$ cat src/rtl/serial_subtract_controller_pkg.sv
// Shared definitions for the nibble-serial subtract sequencer.
`default_nettype none

package serial_subtract_controller_pkg;

   localparam int NIBBLE_W = 4;

   typedef enum logic [1:0] {
      S_IDLE = 2'd0,
      S_RUN  = 2'd1,
      S_DONE = 2'd2
   } state_t;

endpackage

`default_nettype wire

$ cat src/rtl/universal_subtractor.sv
// 4-bit combinational subtractor; op acts as borrow-in.
`default_nettype none

module universal_subtractor (
   input  logic [3:0] a,
   input  logic [3:0] b,
   input  logic       op,
   output logic [3:0] r,
   output logic       borrow
);

   logic [4:0] d;

   // The fifth bit goes negative exactly when a < b + op.
   assign d      = {1'b0, a} - {1'b0, b} - {4'b0000, op};
   assign r      = d[3:0];
   assign borrow = d[4];

endmodule

`default_nettype wire

$ cat src/rtl/serial_subtract_controller.sv
// Multi-precision A - B - bin, computed one nibble per cycle on a shared 4-bit subtractor.
`default_nettype none

module serial_subtract_controller
   import serial_subtract_controller_pkg::*;
#(
   parameter int NIBBLES = 4
) (
   input  logic                   clk,
   input  logic                   rst,
   input  logic                   start,
   input  logic [4*NIBBLES-1:0]   a_in,
   input  logic [4*NIBBLES-1:0]   b_in,
   input  logic                   bin,
   output logic                   busy,
   output logic                   done,
   output logic [4*NIBBLES-1:0]   diff,
   output logic                   bout,
   output logic                   zero
);

   localparam int W     = NIBBLE_W * NIBBLES;
   localparam int IDX_W = (NIBBLES > 1) ? $clog2(NIBBLES) : 1;

   state_t               state;
   state_t               state_next;
   logic [W-1:0]         a_sh;
   logic [W-1:0]         b_sh;
   logic                 borrow_r;
   logic [IDX_W-1:0]     idx;
   logic [W-1:0]         res_next;
   logic [NIBBLE_W-1:0]  sub_r;
   logic                 sub_borrow;
   logic                 last_nib;

   universal_subtractor u_sub (
      .a      (a_sh[NIBBLE_W-1:0]),
      .b      (b_sh[NIBBLE_W-1:0]),
      .op     (borrow_r),
      .r      (sub_r),
      .borrow (sub_borrow)
   );

   assign last_nib = (idx == IDX_W'(NIBBLES - 1));

   always_ff @(posedge clk) begin
      if (rst) begin
         state <= S_IDLE;
      end else begin
         state <= state_next;
      end
   end

   always_comb begin
      state_next = state;
      busy       = 1'b0;
      done       = 1'b0;
      case (state)
         S_IDLE: begin
            if (start) begin
               state_next = S_RUN;
            end
         end
         S_RUN: begin
            busy = 1'b1;
            if (last_nib) begin
               state_next = S_DONE;
            end
         end
         S_DONE: begin
            busy       = 1'b1;
            done       = 1'b1;
            state_next = S_IDLE;
         end
         default: begin
            state_next = S_IDLE;
         end
      endcase
   end

   // Partial result holds only the nibbles already produced; the new one enters at the top.
   generate
      if (NIBBLES == 1) begin : g_single
         assign res_next = sub_r;
      end else begin : g_multi
         logic [W-NIBBLE_W-1:0] res_sh;

         always_ff @(posedge clk) begin
            if (rst) begin
               res_sh <= '0;
            end else if (state == S_IDLE && start) begin
               res_sh <= '0;
            end else if (state == S_RUN) begin
               res_sh <= res_next[W-1:NIBBLE_W];
            end
         end

         assign res_next = {sub_r, res_sh};
      end
   endgenerate

   always_ff @(posedge clk) begin
      if (rst) begin
         a_sh     <= '0;
         b_sh     <= '0;
         borrow_r <= 1'b0;
         idx      <= '0;
         diff     <= '0;
         bout     <= 1'b0;
         zero     <= 1'b1;
      end else begin
         case (state)
            S_IDLE: begin
               if (start) begin
                  a_sh     <= a_in;
                  b_sh     <= b_in;
                  borrow_r <= bin;
                  idx      <= '0;
               end
            end
            S_RUN: begin
               a_sh     <= a_sh >> NIBBLE_W;
               b_sh     <= b_sh >> NIBBLE_W;
               borrow_r <= sub_borrow;
               idx      <= idx + 1'b1;
               if (last_nib) begin
                  diff <= res_next;
                  bout <= sub_borrow;
                  zero <= (res_next == '0);
               end
            end
            default: begin
            end
         endcase
      end
   end

endmodule

`default_nettype wire

$ cat config.mk
export PLATFORM = asap7
export DESIGN_NAME = serial_subtract_controller
export DESIGN_NICKNAME = d
export VERILOG_FILES = /design/src/rtl/serial_subtract_controller_pkg.sv /design/src/rtl/universal_subtractor.sv /design/src/rtl/serial_subtract_controller.sv
export SDC_FILE = /design/constraint.sdc
export NUM_CORES = 1
export LEC_CHECK = 0
export ABC_AREA = 1
export BUFFER_PORTS_ARGS = -buffer_cell BUFx2_ASAP7_75t_R
export CORE_MARGIN = 0.5
export CORE_UTILIZATION = 40
export CORNER = WC
export CTS_CLUSTER_DIAMETER = 40
export DETAILED_ROUTE_END_ITERATION = 8
export GPL_TIMING_DRIVEN = 0
export SLEW_MARGIN = 20
export SYNTH_ARGS = -nofsm -noshare
export SYNTH_HDL_FRONTEND = slang
export SYNTH_SLANG_ARGS = --single-unit
$ cat constraint.sdc
# times in ps, capacitances in fF
create_clock -name clk -period 655 [get_ports clk]
set_input_delay 131 -clock clk [delete_from_list [all_inputs] [get_ports clk]]
set_output_delay 131 -clock clk [all_outputs]
set_load 1 [all_outputs]
# Yosys cells after proc, flatten, opt, wreduce, memory -nomap -nowiden
# Index checks and enable logic that the tools add are counted.
totals:
  out_inout_bits: 20
  in_bits: 36
  wordCells: 39
  register_bits: 67
op_classes:
  n_reduce_logical: 9
  mux: 13
  eq_ne: 5
  n_addsub: 3
ops:
  columns: ["cell", "n"]
  rows:
  - ["case mux 16 bit (2 select lines)", 2]
  - ["2-to-1 mux 16 bit", 2]
  - ["zero test 16 bit", 1]
  - ["case mux 2 bit (2 select lines)", 2]
  - ["2-to-1 mux 2 bit", 3]
  - ["AND reduction 2 bit", 3]
  - ["subtractor 4 x 4 -> 5 bit", 1]
  - ["subtractor 5 x 1 -> 5 bit", 1]
  - ["== test 2 bit, second input constant", 2]
  - ["!= test 2 bit, second input constant", 2]
  - ["OR reduction 2 bit", 2]
  - ["2-to-1 mux 1 bit", 3]
  - ["adder 2 x 1 -> 2 bit, second input constant", 1]
  - ["== test 2 x 1 -> 1 bit, second input constant", 1]
  - ["zero test 2 bit", 1]
  - ["case mux 1 bit (2 select lines)", 1]
  - ["nonzero test 2 bit", 1]
  - ["logical AND 1 bit", 1]

# Logic depth before layout (Yosys ltp)
# Gate-level depths: netlist of the first run.
logic_depth:
  ltp_word: 3
  depth_mapped: 11
  depth_no_buf: 11

# By module
# From an unflattened synthesis of the first run, not the netlist that was laid out.
hier_totals:
  cells_unflattened: 397
  hier_area_um2: 49.455
by_module_without_submodules:
  columns: ["module", "area_each_um2", "instances", "seq_area_each_um2", "cells_each"]
  rows:
  - ["serial_subtract_controller", 46.918, 1, 19.537, 373]
  - ["universal_subtractor", 2.537, 1, 0.000, 24]

# Worst setup path before layout of the first run
# Ideal clock, no wire load.
synth_path:
  kind: "register to register"
  from: "reg b_sh[0]"
  to: "reg zero"
  path_buffers: 0
  setup_ps: 30.0
  period_less_slack_ps: 503.4
  t_arrival_ps: 473.4
  path_stages_with_launch: 12
  setup_slack_ps: 151.6
  required_time_ps: 625.0
  path_cell_list: "DFFHQNx1 INVx1 FAx1 INVx1 FAx1 INVx1 FAx1 NOR2x1 NAND2x1 NOR2x1 NAND2x1 OAI21x1"
synth_via:
  elab_chain_cells: 3
synth_lines:
  columns: ["element", "line", "rtl"]
  rows:
  - ["start: declaration", "serial_subtract_controller.sv:28", "logic [W-1:0] b_sh;"]
  - ["start signal: assignment", "serial_subtract_controller.sv:116", "b_sh <= b_in;"]
  - ["start signal: assignment", "serial_subtract_controller.sv:123", "b_sh <= b_sh >> NIBBLE_W;"]
  - ["subtractor 4 x 4 -> 5 bit", "universal_subtractor.sv:15", "assign d = {1'b0, a} - {1'b0, b} - {4'b0000, op};"]
  - ["subtractor 5 x 1 -> 5 bit", "universal_subtractor.sv:15", null]
  - ["net sub_r[2]", "serial_subtract_controller.sv:32", "logic [NIBBLE_W-1:0] sub_r;"]
  - ["zero test 16 bit", "serial_subtract_controller.sv:129", "zero <= (res_next == '0);"]
  - ["end signal: assignment", "serial_subtract_controller.sv:129", null]
  - ["end: declaration", "serial_subtract_controller.sv:19", "output logic zero"]
# The timed path passes the listed nets, and every way through them passes these cells.
# A chain may end at the register's enable or synchronous reset.

# Worst setup path after layout of the first run
# Same ends and word-level chain as after synthesis.

==> results of run 1 <==
[cell families after synthesis]
logic type | count (synthesis) | synth area share [%]
flops | 67 | 40.85
compound gates | 125 | 28.69
fa+ha+maj | 3 | 1.280
simple gates | 105 | 20.46
xor+xnor | 2 | 0.6707
buf+inv | 66 | 8.049
[worst register-to-register path: cells and delay by family, from the launching register on]
kind / cells / stage delay, ps
buf+inv: 3 / 92
compound gates: 1 / 18
fa+ha+maj: 3 / 237
simple gates: 4 / 96
flops: 1 / 89
[layout make-up]
cell class / instances / area [um2]
fillers: 635 / 61.40
multi-input cells: 235 / 24.44
flip-flops and latches: 67 / 19.54
repair buffers: 54 / 3.937
well taps: 80 / 2.333
plain buffers: 25 / 1.968
inverters: 41 / 1.881
clock buffers: 16 / 1.735
[sequential cells by signal (all words and copies together) (netlist names)]
name	flops
a_sh	16
b_sh	16
diff	16
g_multi.res_sh	12
idx	2
state	2
borrow_r	1
bout	1
zero	1
[stage by stage]
stage	power, mW	hold slack, ps	instance area [um2]
floorplan	0.1449	75.22	47.82
global placement	0.1524	76.62	54.09
detailed placement	0.1526	76.58	54.09
CTS	0.2180	68.08	55.83
global route	0.2232	65.07	55.83
finish	0.2165	69.11	55.83
[placed cells by master (no fill, tap or decap)]
| cell | Yosys | layout |
|---|---|---|
| BUFx2 | 21 | 77 |
| DFFHQNx1 | 67 | 67 |
| NOR2x1 | 62 | 62 |
| INVx1 | 38 | 38 |
| AO21x1 | 37 | 37 |
| OA21x2 | 35 | 35 |
| AOI21x1 | 26 | 26 |
| NAND2x1 | 13 | 13 |
| AOI22x1 | 9 | 9 |
| BUFx4 | 0 | 9 |
| AND2x2 | 8 | 8 |
| OAI22x1 | 8 | 8 |
| BUFx4f | 3 | 7 |
| AND3x1 | 7 | 7 |
| NAND2x2 | 7 | 7 |
| OAI21x1 | 5 | 5 |
| AOI211x1 | 4 | 4 |
| OR3x1 | 3 | 3 |
| FAx1 | 3 | 3 |
| INVx2 | 2 | 2 |
| OR2x2 | 2 | 2 |
| NOR2x2 | 1 | 1 |
| BUFx3 | 1 | 1 |
| OA211x2 | 1 | 1 |
| AND2x4 | 1 | 1 |
| XNOR2x2 | 1 | 1 |
| XOR2x2 | 1 | 1 |
| NAND3x1 | 1 | 1 |
| INVx5 | 1 | 1 |
| BUFx10 | 0 | 1 |
[power by group through the flow]
stage / clock [mW] / sequential, mW / combinational (mW)
CTS: 0.0688 / 0.107 / 0.0426
detailed placement: 0 / 0.110 / 0.0425
floorplan: 0 / 0.110 / 0.0354
global placement: 0 / 0.110 / 0.0424
finish: 0.0679 / 0.106 / 0.0421
global route: 0.0719 / 0.107 / 0.0446
[Yosys cell counts, types with 5 or more instances]
library cell | n | area share, %
OAI21x1 | 5 | 1.2
DFFHQNx1 | 67 | 41
INVx1 | 38 | 3.5
AND2x2 | 8 | 1.5
OA21x2 | 35 | 7.5
NAND2x2 | 7 | 2.1
AO21x1 | 37 | 6.8
AND3x1 | 7 | 1.3
NAND2x1 | 13 | 2.4
NOR2x1 | 62 | 11
OAI22x1 | 8 | 2.4
BUFx2 | 21 | 3.2
AOI21x1 | 26 | 6.3
AOI22x1 | 9 | 2.7
[per-layer routing]
layer | vias up | wire [um] | part of all wire [%] | GRT usage [%]
M7 | - | 0 | 0 | 0
M1 | 1323 | - | - | -
M6 | 0 | 0 | 0 | 0
M4 | 34 | 54 | 6.6 | 2.161
M3 | 127 | 382 | 47 | 14.66
M5 | 0 | 17 | 2.1 | 2.585
M2 | 1556 | 363 | 44 | 18.55
[path summary, 6_finish.rpt]
kind	end	slack, ps	depth (start not counted)
setup reg to reg	zero	103	11
hold / removal	a_sh[14]	69	3
setup / recovery	zero	103	11
hold reg to reg	diff[11]	76	1
==> impl_metrics.py, run 1 <==
metrics = {
    "status": {
        "outcome": "finished, final reports clean",
    },
    "drt": {
        "routedWlPerCell_um": 1.577,
        "ant_nets": 0,
        "detail_route.vias_per_cell": 5.869,
        "drc_errors": 0,
        "drtIter0Drc": 51,
        "vias": 3040,
        "drt-total-wl_um": 817,
        "firstDrtPassIters": 4,
    },
    "worst_setup_path": {
        "critPathRequiredTime_ps": 724,
        "cp_top_family": "adder cells",
        "cpPeakStageDelay_ps": 165,
        "crit_buf_inv": 3,
        "arrival_ps": 620,
        "crit_path_end_kind": "flip-flop",
        "critical_path.max_fanout": 3,
        "crit_chain": "INVx1, FAx1, INVx1, FAx1, INVx1, FAx1, NOR2x1, NAND2x1, NOR2x1, NAND2x1, OAI21x1",
        "reg2reg_from": "b_sh[0]",
        "critical_path.startpoint_type": "flip-flop",
        "slowest_stage": "FAx1",
        "crit_type": "reg2reg",
        "crit_path_start": "b_sh[0]",
    },
    "min_path": {
        "hp-start": "a_in[14]",
        "hp-class": "in2reg",
    },
    "global_routing": {
        "grt_pass1_vias": 2996,
        "grt_usage_pct": 7.733,
        "grt_pass1_wl_mm": 1.360,
        "grt_max_degree": 11,
        "grt_overflow_total": 0,
    },
    "synthesis": {
        "yosysSeqAreaShare_pct": 40.85,
        "syn_nets": 407,
        "async_reset_ff_share_pct": 0,
        "syn_inst": 368,
        "synth_ff_type": "DFFHQNx1",
        "ys_ff_latch": 67,
        "synth.cell_area_um2": 47.82,
        "ys_types": 28,
        "syn_area_per_cell_um2": 0.1300,
        "yosysWarnings": 1,
    },
    "power": {
        "p_int_mw": 0.1555,
        "power_density_nw_per_um2": 3877,
        "swShare_pct": 27.85,
        "p_clk_share_pct": 31.4,
        "seq_power_share_pct": 49.2,
        "power_switching_mw": 0.06029,
        "p_comb_share_pct": 19.4,
        "p_leak_nw": 669.3,
        "vdd_drop_max_mv": 1.747,
    },
    "timing": {
        "finalSetupTns_ps": 0,
        "setup_viol": 0,
        "hold_viol": 0,
        "max_freq_mhz": 1812,
        "min_period_over_period_pct": 84.25,
        "drv_slew": 0,
        "grt_setup_unrepaired": "no",
        "tightest_slew_ps": 212.5,
        "slew_headroom_pct": 33.59,
        "setup_slack_ps": 103.1,
        "skew_ps": 5.991,
        "final.min_clock_period_ps": 551.9,
    },
    "placement": {
        "hpwl_um": 617.8,
        "place_inst": 502,
        "numPortBuffers": 54,
        "preCtsSetupSlack_ps": 104.6,
        "gp_congestion": 0.5049,
    },
    "clock_tree": {
        "clk_path_buf_depth": 2,
        "tritoncts": "done",
        "cts_max_level": 3,
        "path_clk_slew_ps": 33,
        "clkSinkCount": 67,
        "hold_buffers": 0,
        "cts_resized": 0,
        "cts_buffers": 9,
        "clock_latency_ps": 90,
        "clockRootBuffer": "BUFx4",
        "cts_setup_buffers": 0,
    },
    "die": {
        "start_util_pct": 40.80,
        "floorplan.rows": 40,
        "num_io_pins": 56,
        "die_x_um": 11.93,
        "die_y_um": 11.93,
        "core_area_um2": 117.2,
        "die_area_um2": 142.4,
    },
    "layout": {
        "fin_nets": 472,
        "post-route-util_pct": 47.62,
        "areaGrowthSynthToFinish_pct": 16.74,
        "drive_gt1_share_pct": 35.39,
        "stdcell_count": 518,
        "antenna_cells": 0,
    },
    "flow_run": {
        "cap_viol_max_count": 0,
    },
}
Note: power is estimated with default switching activity, not from simulation.
==> inputs of run 2 (changes only) <==
clock period = 450 ps   (was 655 ps; I/O delays follow)
==> run 2 against run 1 <==
Global-route usage is 0.38 points higher. The flow now finishes with violations (negative setup slack). Critical path depth is 1 higher. Setup slack worse by 120 ps. Final cell count is 1.5% higher. Combinational power is 57% higher. Sequential power is 46% higher. Non-clock buffer count is 8 higher. Utilization is 0.58 points higher. Clock skew is 0.39 ps higher. Largest cell class unchanged. Largest power group unchanged.
==> impl_metrics.py, run 2 (synthesized netlist as in run 1, its figures left out) <==
metrics = {
    "power": {
        "p_comb_share_pct": 20.5,
        "p_clk_share_pct": 31.3,
        "p_leak_nw": 682.0,
        "power_density_nw_per_um2": 5694,
        "seq_power_share_pct": 48.2,
        "vdd_drop_max_mv": 2.950,
        "swShare_pct": 27.56,
        "power_switching_mw": 0.08869,
        "p_int_mw": 0.2324,
    },
    "timing": {
        "hold_viol": 0,
        "skew_ps": 6.383,
        "grt_setup_unrepaired": "yes",
        "tightest_slew_ps": 222.3,
        "min_period_over_period_pct": 104.3,
        "hold_ws_ps": 28.69,
        "setup_slack_ps": -19.50,
        "final.min_clock_period_ps": 469.5,
        "drv_slew": 0,
        "slew_headroom_pct": 30.53,
        "setup_viol": 2,
        "max_freq_mhz": 2130,
        "finalSetupTns_ps": -32.89,
    },
    "layout": {
        "nFillCells": 664,
        "final_cell_area_um2": 56.51,
        "layout_common_cells": "BUFx2 (84), DFFHQNx1 (67), NOR2x1 (62), AO21x1 (37), INVx1 (36)",
        "antenna_cells": 0,
        "fin_nets": 480,
        "largestRegisters": "a_sh (16), b_sh (16), diff (16)",
        "layout_commonest_cell": "BUFx2",
        "stdcell_count": 526,
        "post-route-util_pct": 48.21,
        "areaGrowthSynthToFinish_pct": 18.17,
        "drive_gt1_share_pct": 37.00,
    },
    "drt": {
        "vias": 3133,
        "routedWlPerCell_um": 1.610,
        "drt-total-wl_um": 847,
        "drtIter0Drc": 55,
        "detail_route.vias_per_cell": 5.956,
        "m2_length_um": 353,
        "drc_errors": 0,
        "wl_m3_um": 413,
        "wl_m4_um": 58,
        "ant_nets": 0,
        "firstDrtPassIters": 2,
    },
    "worst_setup_path": {
        "critPathRequiredTime_ps": 518,
        "critical_path.max_fanout": 2,
        "crit_path_end_kind": "flip-flop",
        "worstRegToRegCells": 12,
        "crit_type": "reg2reg",
        "arrival_ps": 537,
        "critical_path.startpoint_type": "flip-flop",
        "r2r-end": "zero",
        "reg2reg_setup_slack_ps": -20,
        "reg2reg_from": "b_sh[0]",
    },
    "placement": {
        "hpwl_um": 628.7,
        "numPortBuffers": 54,
        "gp_congestion": 0.5045,
        "place_area_um2": 54.09,
        "place_inst": 502,
    },
    "die": {
        "num_io_pins": 56,
        "die_area_um2": 142.4,
        "start_util_pct": 40.80,
        "floorplan.rows": 40,
        "core_area_um2": 117.2,
        "die_y_um": 11.93,
        "die_x_um": 11.93,
    },
    "min_path": {
        "holdPathEnd": "a_sh[12]",
        "min_path_cells": 3,
        "hp-class": "in2reg",
        "hp-start": "a_in[12]",
    },
    "clock_tree": {
        "path_clk_slew_ps": 34,
        "clk_path_buf_depth": 2,
        "clockRootBuffer": "BUFx4",
        "clock_latency_ps": 90,
        "tritoncts": "done",
        "hold_buffers": 0,
        "clkSinkCount": 67,
        "cts_buffers": 9,
        "cts_max_level": 3,
    },
    "flow_run": {
        "cap_viol_max_count": 0,
    },
    "global_routing": {
        "grt_usage_pct": 8.114,
        "grt_overflow_total": 0,
        "grt_max_degree": 15,
        "grt_pass1_vias": 3067,
        "grt_pass1_wl_mm": 1.420,
    },
    "status": {
        "outcome": "finished with violations",
        "failed_checks": "negative setup slack",
    },
}
==> run 2: changes by cell type in the layout (fill, tap and decap cells not counted), sizes merged <==
| cell | change |
|---|---|
| BUF | +8 |
==> run 2: cell type report <==
cell class	count	area (um2)	share of cell area [%]
multi-input cells	235	24.44	43.24
flip-flops and latches	67	19.54	34.57
repair buffers	63	4.622	8.179
well taps	80	2.333	4.128
inverters	41	1.910	3.380
plain buffers	24	1.895	3.354
clock buffers	16	1.779	3.148
==> run 2: repair_timing <==
item / CTS / global route
pin swaps: 6 / 2
setup buffers: 9 / 0
endpoints found under the hold margin: 0 / 0
endpoints found under the setup margin: 5 / 4
resized for setup: 2 / 0
==> run 2: worst max path at each step <==
stage,start,endpoint,slack (ps),depth (start not counted)
floorplan,b_sh[0],zero,-53,11
global placement,b_sh[0],zero,-101,11
detailed placement,b_sh[0],zero,-102,11
CTS,borrow_r,zero,-29,12
global route,b_sh[0],zero,-44,12
finish,b_sh[0],zero,-20,12
==> run 2: per-stage QoR <==
step / power, mW / worst slack [ps]
2_1_floorplan: 0.2106 / -53.36
6_report: 0.3218 / -19.50
3_5_place_dp: 0.2221 / -101.7
4_1_cts: 0.3242 / -28.63
5_1_grt: 0.3326 / -44.14
3_3_place_gp: 0.2216 / -100.6
==> run 2: critical path, stage by stage (launching register included) <==
cell and delay (ps):
DFFHQNx1 89, INVx2 19, FAx1 32, INVx1 28, FAx1 34, INVx1 32, FAx1 88, BUFx3 41
NOR2x1 17, NAND2x1 16, NOR2x1 18, NAND2x1 17, OAI21x1 18
==> run 2: power by group through the flow <==
stage / Sequential [mW] / Clock [mW] / Combinational [mW]
2_1_floorplan: 0.159 / 0 / 0.0513
3_3_place_gp: 0.160 / 0 / 0.0614
3_5_place_dp: 0.160 / 0 / 0.0619
4_1_cts: 0.155 / 0.103 / 0.0667
5_1_grt: 0.155 / 0.107 / 0.0701
6_report: 0.155 / 0.101 / 0.0661
==> run 2: layer usage <==
layer  vias to the layer above  share of wire [%]  global-route usage [%]
M7                           -                  0                       0
M3                         126                 49                   15.60
M5                           0                2.5                   2.941
M1                        1340                  -                       -
M6                           0                  0                       0
M2                        1632                 42                   19.03
M4                          35                6.8                   2.247
==> inputs of run 3 (changes only) <==
ABC_AREA = unset   (was 1)
==> run 3 against run 2 <==
The run still ends with negative setup slack unresolved. Register-to-register slack lost 59 ps. Routed wire length increased by 9.7%. Power increased by 9.3%. Count of clock-buffer cells in the layout fell by 1. Setup slack worse by 59 ps. Via count rose by 9.4%. Critical path depth decreased by 1. Worst hold slack worse by 0.71 ps. Non-clock buffer count up 58. Utilization up 0.63 points. Critical path type unchanged. Largest cell class unchanged.
==> impl_metrics.py, run 3 <==
metrics = {
    "global_routing": {
        "grt_pass1_vias": 3155,
        "grt_usage_pct": 8.116,
        "grt_overflow_total": 0,
        "grt_max_degree": 12,
        "grt_pass1_wl_mm": 1.496,
    },
    "power": {
        "p_leak_nw": 835.7,
        "vdd_drop_max_mv": 4.150,
        "power_density_nw_per_um2": 5848,
    },
    "synthesis": {
        "synth_commonest_cells": "DFFHQNx1 (67), INVx1 (61), NAND2x1 (51), OA211x2 (51), BUFx2 (41)",
        "synth.most_common_cell": "DFFHQNx1",
        "synth_ff_type": "DFFHQNx1",
        "async_reset_ff_share_pct": 0,
        "syn_inst": 411,
        "yosysWarnings": 1,
        "synth.cell_area_um2": 50.29,
        "synth_top_area_cell": "DFFHQNx1",
        "ys_ff_latch": 67,
        "synth.top_cells.by_area": "DFFHQNx1 (39%), OA211x2 (12%), NAND2x1 (8.9%)",
        "syn_nets": 450,
        "yosysSeqAreaShare_pct": 38.85,
        "syn_area_per_cell_um2": 0.1224,
        "synth_top_area_share_pct": 38.85,
        "ys_types": 28,
    },
    "die": {
        "start_util_pct": 40.84,
        "die_x_um": 12.21,
        "die_area_um2": 149.1,
        "core_area_um2": 123.1,
        "die_y_um": 12.21,
        "floorplan.rows": 41,
        "num_io_pins": 56,
    },
    "placement": {
        "numPortBuffers": 55,
        "gp_congestion": 0.5079,
        "hpwl_um": 686.2,
    },
    "timing": {
        "max_freq_mhz": 1892,
        "setup_viol": 5,
        "skew_ps": 6.063,
        "setup_slack_ps": -78.44,
        "hold_viol": 0,
        "finalSetupTns_ps": -189.9,
        "tightest_slew_ps": 128.9,
        "final.min_clock_period_ps": 528.4,
        "min_period_over_period_pct": 117.4,
        "grt_setup_unrepaired": "yes",
        "drv_slew": 0,
        "slew_headroom_pct": 59.71,
    },
    "drt": {
        "drt-total-wl_um": 929,
        "ant_nets": 0,
        "drtIter0Drc": 72,
        "wl_m3_um": 444,
        "vias": 3427,
        "m2_length_um": 386,
        "detail_route.vias_per_cell": 5.960,
        "drc_errors": 0,
        "wl_m4_um": 71,
        "firstDrtPassIters": 3,
        "routedWlPerCell_um": 1.616,
    },
    "worst_setup_path": {
        "crit_path_end_kind": "flip-flop",
        "critPathRequiredTime_ps": 522,
        "cp_top_family": "adder cells",
        "arrival_ps": 601,
        "critical_path.startpoint_type": "flip-flop",
        "critical_path.max_fanout": 2,
        "cpPeakStageDelay_ps": 88,
        "reg2reg_setup_slack_ps": -78,
        "crit_buf_inv": 4,
        "crit_chain": "INVx2, FAx1, INVx1, FAx1, INVx1, FAx1, BUFx3, NOR2x1, AND4x1, AND5x1, AO221x1",
        "cp_common_cell": "FAx1",
        "crit_type": "reg2reg",
        "slowest_stage": "DFFHQNx1",
    },
    "clock_tree": {
        "hold_buffers": 0,
        "clockRootBuffer": "BUFx4",
        "cts_buffers": 9,
        "clk_path_buf_depth": 2,
        "cts_max_level": 3,
        "clkSinkCount": 67,
        "path_clk_slew_ps": 32,
        "clock_latency_ps": 92,
        "tritoncts": "done",
    },
    "status": {
        "outcome": "finished with violations",
        "failed_checks": "negative setup slack",
    },
    "layout": {
        "fin_nets": 527,
        "drive_gt1_share_pct": 48.07,
        "layout_common_cells": "BUFx2 (104), DFFHQNx1 (67), INVx1 (60), NAND2x1 (51), OA211x2 (51)",
        "post-route-util_pct": 48.84,
        "areaGrowthSynthToFinish_pct": 19.60,
        "largestRegisters": "a_sh (16), b_sh (16), diff (16)",
        "antenna_cells": 0,
        "layout_commonest_cell": "BUFx2",
    },
    "min_path": {
        "hp-class": "in2reg",
    },
    "flow_run": {
        "cap_viol_max_count": 0,
    },
}
## run 3: layer usage
| metal | global-route usage (%) | share of wire (%) | vias to the layer above |
|---|---|---|---|
| M7 | 0 | 0 | - |
| M6 | 0 | 0 | 0 |
| M5 | 2.891 | 2.8 | 0 |
| M4 | 2.651 | 7.6 | 34 |
| M3 | 15.71 | 48 | 159 |
| M2 | 18.62 | 42 | 1789 |
| M1 | - | - | 1445 |
## run 3: power by group
group | switching [mW] | internal (mW)
clock network | 0.0499 | 0.0728
logic | 0.0303 | 0.0431
registers | 0.00614 | 0.149
## run 3: repair_timing
| item | 4_1_cts | 5_1_grt |
|---|---|---|
| endpoints found under the hold margin | 0 | 0 |
| resized for setup | 4 | 6 |
| setup endpoints to repair | 6 | 6 |
| setup buffers | 11 | 3 |
| pin swaps | 3 | 2 |
## run 3: worst paths after layout
kind,from,to,cells after the start
worst max-delay path,borrow_r,zero,11
worst min-delay path,rst,diff[15],2
worst max register to register,borrow_r,zero,11
worst min register to register,diff[15],diff[15],1
## run 3: final cells by class
type | instances | area [um2]
Buffer | 76 | 7.261
Inverter | 62 | 2.756
Multi-Input combinational cell | 203 | 20.76
Sequential cell | 67 | 19.54
Clock inverter | 1 | 0.07290
Timing Repair Buffer | 69 | 5.205
Fill cell | 672 | 63.00
Clock buffer | 15 | 2.158
Tap cell | 82 | 2.391
## run 3: cells by family (layout without fill, tap and decap cells)
group                      count (synthesis)  in the layout  share of synthesized area, %
buffers and inverters                    141            223                         20.09
and+or+nand+nor                          101            101                         17.80
AOI/OAI and AO/OA                         95             95                         20.88
DFF                                       67             67                         38.85
adders and majority gates                  5              5                         1.740
xor gates and xnor gates                   2              2                        0.6379
## run 3: stage by stage
stage | cells | power [mW] | hold slack, ps | worst slack [ps] | instance area, um2
CTS | 574 | 0.3495 | 24.30 | -97.69 | 59.79
global placement | 548 | 0.2255 | 86.63 | -136.1 | 56.75
finish | 575 | 0.3517 | 27.98 | -78.44 | 60.14
detailed placement | 548 | 0.2259 | 86.00 | -141.3 | 56.75
floorplan | 411 | 0.2143 | 81.78 | -81.28 | 50.34
global route | 575 | 0.3629 | 21.46 | -104.0 | 60.14
